$ cat config.mk
export PLATFORM = asap7
export DESIGN_NAME = div16_flat
export DESIGN_NICKNAME = d
export VERILOG_FILES = /design/src/rtl/div16_if.sv /design/src/rtl/div16.sv /design/src/flat_wrapper.sv
export SDC_FILE = /design/constraint.sdc
export NUM_CORES = 1
export LEC_CHECK = 0
export BUFFER_PORTS_ARGS = -buffer_cell BUFx2_ASAP7_75t_R
export CORE_UTILIZATION = 42
export CORNER = TC
export DETAILED_ROUTE_END_ITERATION = 8
export PLACE_DENSITY = 0.63
export SETUP_SLACK_MARGIN = 50.0
export SYNTH_ARGS = -nofsm -noshare
export SYNTH_HDL_FRONTEND = slang
export SYNTH_SLANG_ARGS = --single-unit
$ cat constraint.sdc
# times in ps, capacitances in fF
create_clock -name clk -period 1040 [get_ports clk]
set_input_delay 156 -clock clk [delete_from_list [all_inputs] [get_ports clk]]
set_output_delay 156 -clock clk [all_outputs]
set_load 5 [all_outputs]
$ cat src/rtl/div16_if.sv
// div16_if: operand/result bundle between the execute stage and div16.
// master drives operands and the start request; slave is the divider.
interface div16_if;
  logic        op_start;
  logic        div_finish;
  logic [31:0] A;
  logic [15:0] B;
  logic [15:0] Q;
  logic [15:0] R;
  logic        div_zero;
  logic        ovf;

  modport master (
    output op_start, A, B,
    input  div_finish, Q, R, div_zero, ovf
  );

  modport slave (
    input  op_start, A, B,
    output div_finish, Q, R, div_zero, ovf
  );
endinterface

$ cat src/rtl/div16.sv
// div16: sequential 32/16 unsigned restoring divider, one quotient bit per
// clock, 16 CALC cycles per operation. Results stay registered until the
// next accepted operation completes.
// Optional macro DIV16_EXC_CHECK_EN: flags divide-by-zero and quotient
// overflow on the accept edge and short-circuits those operations through
// a one-cycle exit path (Q=FFFF, R=0).
module div16 (
  input  logic    clk,
  input  logic    rst_n,
  div16_if.slave  bus
);

  typedef enum logic [1:0] {IDLE, CALC, EXC} state_t;

  state_t      state, state_n;
  logic [3:0]  cnt, cnt_n;
  logic [15:0] rem, rem_n;
  logic [15:0] quo, quo_n;
  logic [15:0] b_r, b_n;
  logic [15:0] q_r, q_n;
  logic [15:0] r_r, r_n;
  logic        dz_r, dz_n;
  logic        ovf_r, ovf_n;
  logic        fin_r;

  // One restoring step: 17-bit partial remainder against zero-extended divisor
  logic [16:0] t;
  logic [16:0] diff;
  logic        ge;
  logic [15:0] rem_step;

  assign t        = {rem, quo[15]};
  assign diff     = t - {1'b0, b_r};
  assign ge       = (t >= {1'b0, b_r});
  assign rem_step = ge ? diff[15:0] : t[15:0];

  // State and datapath registers
  always_ff @(posedge clk or negedge rst_n) begin
    if (!rst_n) begin
      state <= IDLE;
      cnt   <= '0;
      rem   <= '0;
      quo   <= '0;
      b_r   <= '0;
      q_r   <= '0;
      r_r   <= '0;
      dz_r  <= 1'b0;
      ovf_r <= 1'b0;
      fin_r <= 1'b1;
    end else begin
      state <= state_n;
      cnt   <= cnt_n;
      rem   <= rem_n;
      quo   <= quo_n;
      b_r   <= b_n;
      q_r   <= q_n;
      r_r   <= r_n;
      dz_r  <= dz_n;
      ovf_r <= ovf_n;
      fin_r <= (state_n == IDLE);
    end
  end

  // Next-state and datapath update: accept in IDLE, iterate in CALC
  always_comb begin
    state_n = state;
    cnt_n   = cnt;
    rem_n   = rem;
    quo_n   = quo;
    b_n     = b_r;
    q_n     = q_r;
    r_n     = r_r;
    dz_n    = dz_r;
    ovf_n   = ovf_r;
    case (state)
      IDLE: begin
        if (bus.op_start) begin
          b_n     = bus.B;
          rem_n   = bus.A[31:16];
          quo_n   = bus.A[15:0];
          cnt_n   = '0;
          dz_n    = 1'b0;
          ovf_n   = 1'b0;
          state_n = CALC;
`ifdef DIV16_EXC_CHECK_EN
          dz_n  = (bus.B == '0);
          ovf_n = (bus.B != '0) && (bus.A[31:16] >= bus.B);
          if (dz_n || ovf_n) state_n = EXC;
`endif
        end
      end
      CALC: begin
        rem_n = rem_step;
        quo_n = {quo[14:0], ge};
        cnt_n = cnt + 4'd1;
        if (cnt == 4'd15) begin
          q_n     = {quo[14:0], ge};
          r_n     = rem_step;
          state_n = IDLE;
        end
      end
      EXC: begin
        q_n     = '1;
        r_n     = '0;
        state_n = IDLE;
      end
      default: state_n = IDLE;
    endcase
  end

  assign bus.div_finish = fin_r;
  assign bus.Q          = q_r;
  assign bus.R          = r_r;
  assign bus.div_zero   = dz_r;
  assign bus.ovf        = ovf_r;

endmodule

$ cat src/flat_wrapper.sv
// flat-port wrapper written by rule: the top's interface ports become plain ports
module div16_flat 
  (clk, rst_n, bus_op_start, bus_A, bus_B, bus_div_finish, bus_Q, bus_R, bus_div_zero, bus_ovf);
  div16_if bus_i ();
  input  logic clk;
  input  logic rst_n;
  input wire logic [$bits(bus_i.op_start)-1:0] bus_op_start;
  input wire logic [$bits(bus_i.A)-1:0] bus_A;
  input wire logic [$bits(bus_i.B)-1:0] bus_B;
  output wire logic [$bits(bus_i.div_finish)-1:0] bus_div_finish;
  output wire logic [$bits(bus_i.Q)-1:0] bus_Q;
  output wire logic [$bits(bus_i.R)-1:0] bus_R;
  output wire logic [$bits(bus_i.div_zero)-1:0] bus_div_zero;
  output wire logic [$bits(bus_i.ovf)-1:0] bus_ovf;
  assign bus_i.op_start = bus_op_start;
  assign bus_i.A = bus_A;
  assign bus_i.B = bus_B;
  assign bus_div_finish = bus_i.div_finish;
  assign bus_Q = bus_i.Q;
  assign bus_R = bus_i.R;
  assign bus_div_zero = bus_i.div_zero;
  assign bus_ovf = bus_i.ovf;
  div16 u_core (.clk(clk), .rst_n(rst_n), .bus(bus_i));
endmodule
==> flow_summary.toml <==
[outcome]
status = "finished, final reports clean"

[timing]
slew_viol_final = 0
setup_viol = 0
hold_ws_ps = 58.53
hold_viol_final = 0
tightest_slew_ps = 202.7
finalClockSkew_ps = 3.943
rsz0062_at_grt = "no"
tns_ps = 0
fmax_mhz = 2325
slew_headroom_pct = 36.65
fin_crit_ps = 430.1
fin_crit_sh_pct = 41.35

[worst_setup_path]
critPathKind = "flip-flop to flip-flop"
max_stage_delay_ps = 91
critPathArrivalTime_ps = 490
rrSetupSlack_ps = 610
cp_data_required_time_ps = 1100
critPathTopFamily = "simple AND/OR/NAND/NOR gates"
critPathSlowestCell = "DFFASRHQNx1"
path_cells = "XNOR2x1 > AND2x2 > AO32x1 > AOI21x1 > NAND2x1 > NOR2x1 > OR3x1 > OA211x2"
crit_buf_inv = 0
worstSetupEndpointType = "flip-flop"
path_max_fanout = 15
critPathLaunchType = "flip-flop"

[die]
initial_core_util_pct = 42.69
die-area_um2 = 236.9
dieWidth_um = 15.39
core_um2 = 176.5
rows = 49
die_h_um = 15.39
io_pins = 86

[finish]
stdcell_area_um2 = 87.52
fillers = 926
mostFrequentLayoutCells = "86 x DFFASRHQNx1, 86 x TIEHIx1, 83 x BUFx2, 64 x INVx1, 57 x NAND2x1"
diodes = 0
drive_gt1_share_pct = 34.79
synthToLayoutAreaGrowth_pct = 16.18
finalNetCount = 736
final_util_pct = 49.60
multiInputGateArea_um2 = 37.37
final_cells = 785
seq_area_um2 = 32.60

[routing]
viasPerCell = 6.636
first_pass_iters = 4
wl_mm = 1.494
ant_nets = 0
drtIter0Drc = 110
vias = 5209
wire_per_inst_um = 1.903
remaining_drc_errors = 0

[grt]
grt_pass1_vias = 4960
grt-ovfl-total = 0
grt_pass1_wl_mm = 2.412
grt_max_degree = 62
track_usage_pct = 7.708

[place]
gp_congestion = 0.5618
dp_hpwl_mm = 1.091
placed_area_um2 = 85.95
dp_cells = 771
port_buffers = 83

[synth]
synth_cell_type_count = 33
syn_avg_cell_area_um2 = 0.1419
ys_seq_elements = 86
syn_area_um2 = 75.34
synth_top_flop_cell = "DFFASRHQNx1"
synth_top_cell_by_area = "DFFASRHQNx1"
async_flop_share_pct = 100.0
syn_inst = 531
synth_area_leaders = "DFFASRHQNx1 43%, NAND2x1 6.6%, OA211x2 5.3%"
yosysTopAreaCellShare_pct = 43.27
ys_seq_area_share_pct = 43.27
yosysWarnings = 1

[clock_tree]
htree_levels = 3
cts.clk_slew.worst_paths_ps = 26
cts_made_buffers = 9
hold_buffers = 0
cts_setup_buffers = 0
cts_tree = "done"
cts_sinks = 86
clk_path_buf_depth = 2
cts_resized = 0
clock-root-buffer = "BUFx4"
clock_latency_ps = 65

[job]
maxCapViolCount = 0

[power]
cellLeakagePower_nw = 56.12
irDropWorstVdd_mv = 2.238
power.density_mw_per_mm2 = 8813

[hold_path]
hp-class = "flip-flop to flip-flop"
==> logic make-up after synthesis <==
kind of cell / count (synthesis) / synth area share [%]
compound gates: 164 / 24.08
simple gates: 142 / 16.74
buf+inv: 96 / 7.006
flops: 86 / 43.27
xor+xnor: 35 / 7.645
fa+ha+maj: 6 / 1.142
other cells: 2 / 0.1161
==> worst register-to-register path, stage by stage, from the launching register on <==
cell and delay [ps]:
DFFASRHQNx1 91, XNOR2x1 38, AND2x2 31, AO32x1 33
AOI21x1 15, NAND2x1 47, NOR2x1 86, OR3x1 48
OA211x2 36
==> Yosys cell counts (all sizes together) (8+ instances only) <==
cell / count
AND2: 27
AO21: 39
AOI21: 23
BUF: 31
DFFASRHQN: 86
INV: 65
NAND2: 57
NOR2: 24
OA21: 34
OA211: 34
OAI21: 10
OR2: 8
OR3: 14
XNOR2: 28
==> routing by layer <==
metal | part of all wire [%] | routed length (um) | GRT usage (%) | vias to the layer above
M7 | 0 | 0 | 0 | -
M3 | 49 | 730 | 15.21 | 239
M1 | - | - | - | 1964
M4 | 7.0 | 104 | 2.168 | 62
M5 | 4.7 | 70 | 3.118 | 0
M6 | 0 | 0 | 0 | 0
M2 | 39 | 588 | 17.33 | 2944
==> registers in the layout, indices dropped and copies added, names as in the netlist <==
register and flops:
u_core.rem 16, u_core.b_r 16, u_core.cnt 4, u_core.bus.div_finish 1, u_core.bus.Q 16, u_core.bus.R 16
u_core.state 1, u_core.quo 16
==> cell type report <==
class,instances,share of cell area (%)
multi-input cells,347,42.70
flip-flops and latches,86,37.25
clock inverters,2,0.2332
inverters,65,3.265
repair buffers,87,7.330
well taps,98,3.265
tie cells,88,4.398
clock buffers,12,1.566
==> final timing paths <==
| check | cells after the start | endpoint | startpoint |
|---|---|---|---|
| max | 8 | u_core.bus.R[10]$_DFFE_PN0P_ | u_core.rem[11]$_DFFE_PN0P_ |
| min | 1 | u_core.quo[14]$_DFFE_PN0P_ | u_core.quo[13]$_DFFE_PN0P_ |
| max reg2reg | 8 | u_core.bus.R[10]$_DFFE_PN0P_ | u_core.rem[11]$_DFFE_PN0P_ |
| min reg2reg | 1 | u_core.quo[14]$_DFFE_PN0P_ | u_core.quo[13]$_DFFE_PN0P_ |
| max in group asynchronous | 2 | u_core.bus.div_finish$_DFF_PN1_ | rst_n |
| min in group asynchronous | 1 | u_core.b_r[15]$_DFFE_PN0P_ | rst_n |
==> stage by stage <==
step	total power [mW]	worst slack [ps]
after floorplan	0.6554	695.8
after global placement	0.7113	587.1
after detailed placement	0.7156	583.9
after CTS	0.7737	614.9
after global routing	0.8015	597.3
final	0.7713	609.9
==> report_power, final <==
part | leakage, nW | switching, mW | total, mW | internal, mW
combinational | 38.5 | 0.232 | 0.479 | 0.247
sequential | 15.7 | 0.0558 | 0.233 | 0.178
clock | 1.94 | 0.0335 | 0.0585 | 0.0249
total | 56.1 | 0.321 | 0.771 | 0.450
Note: power is estimated with default switching activity, not from simulation.
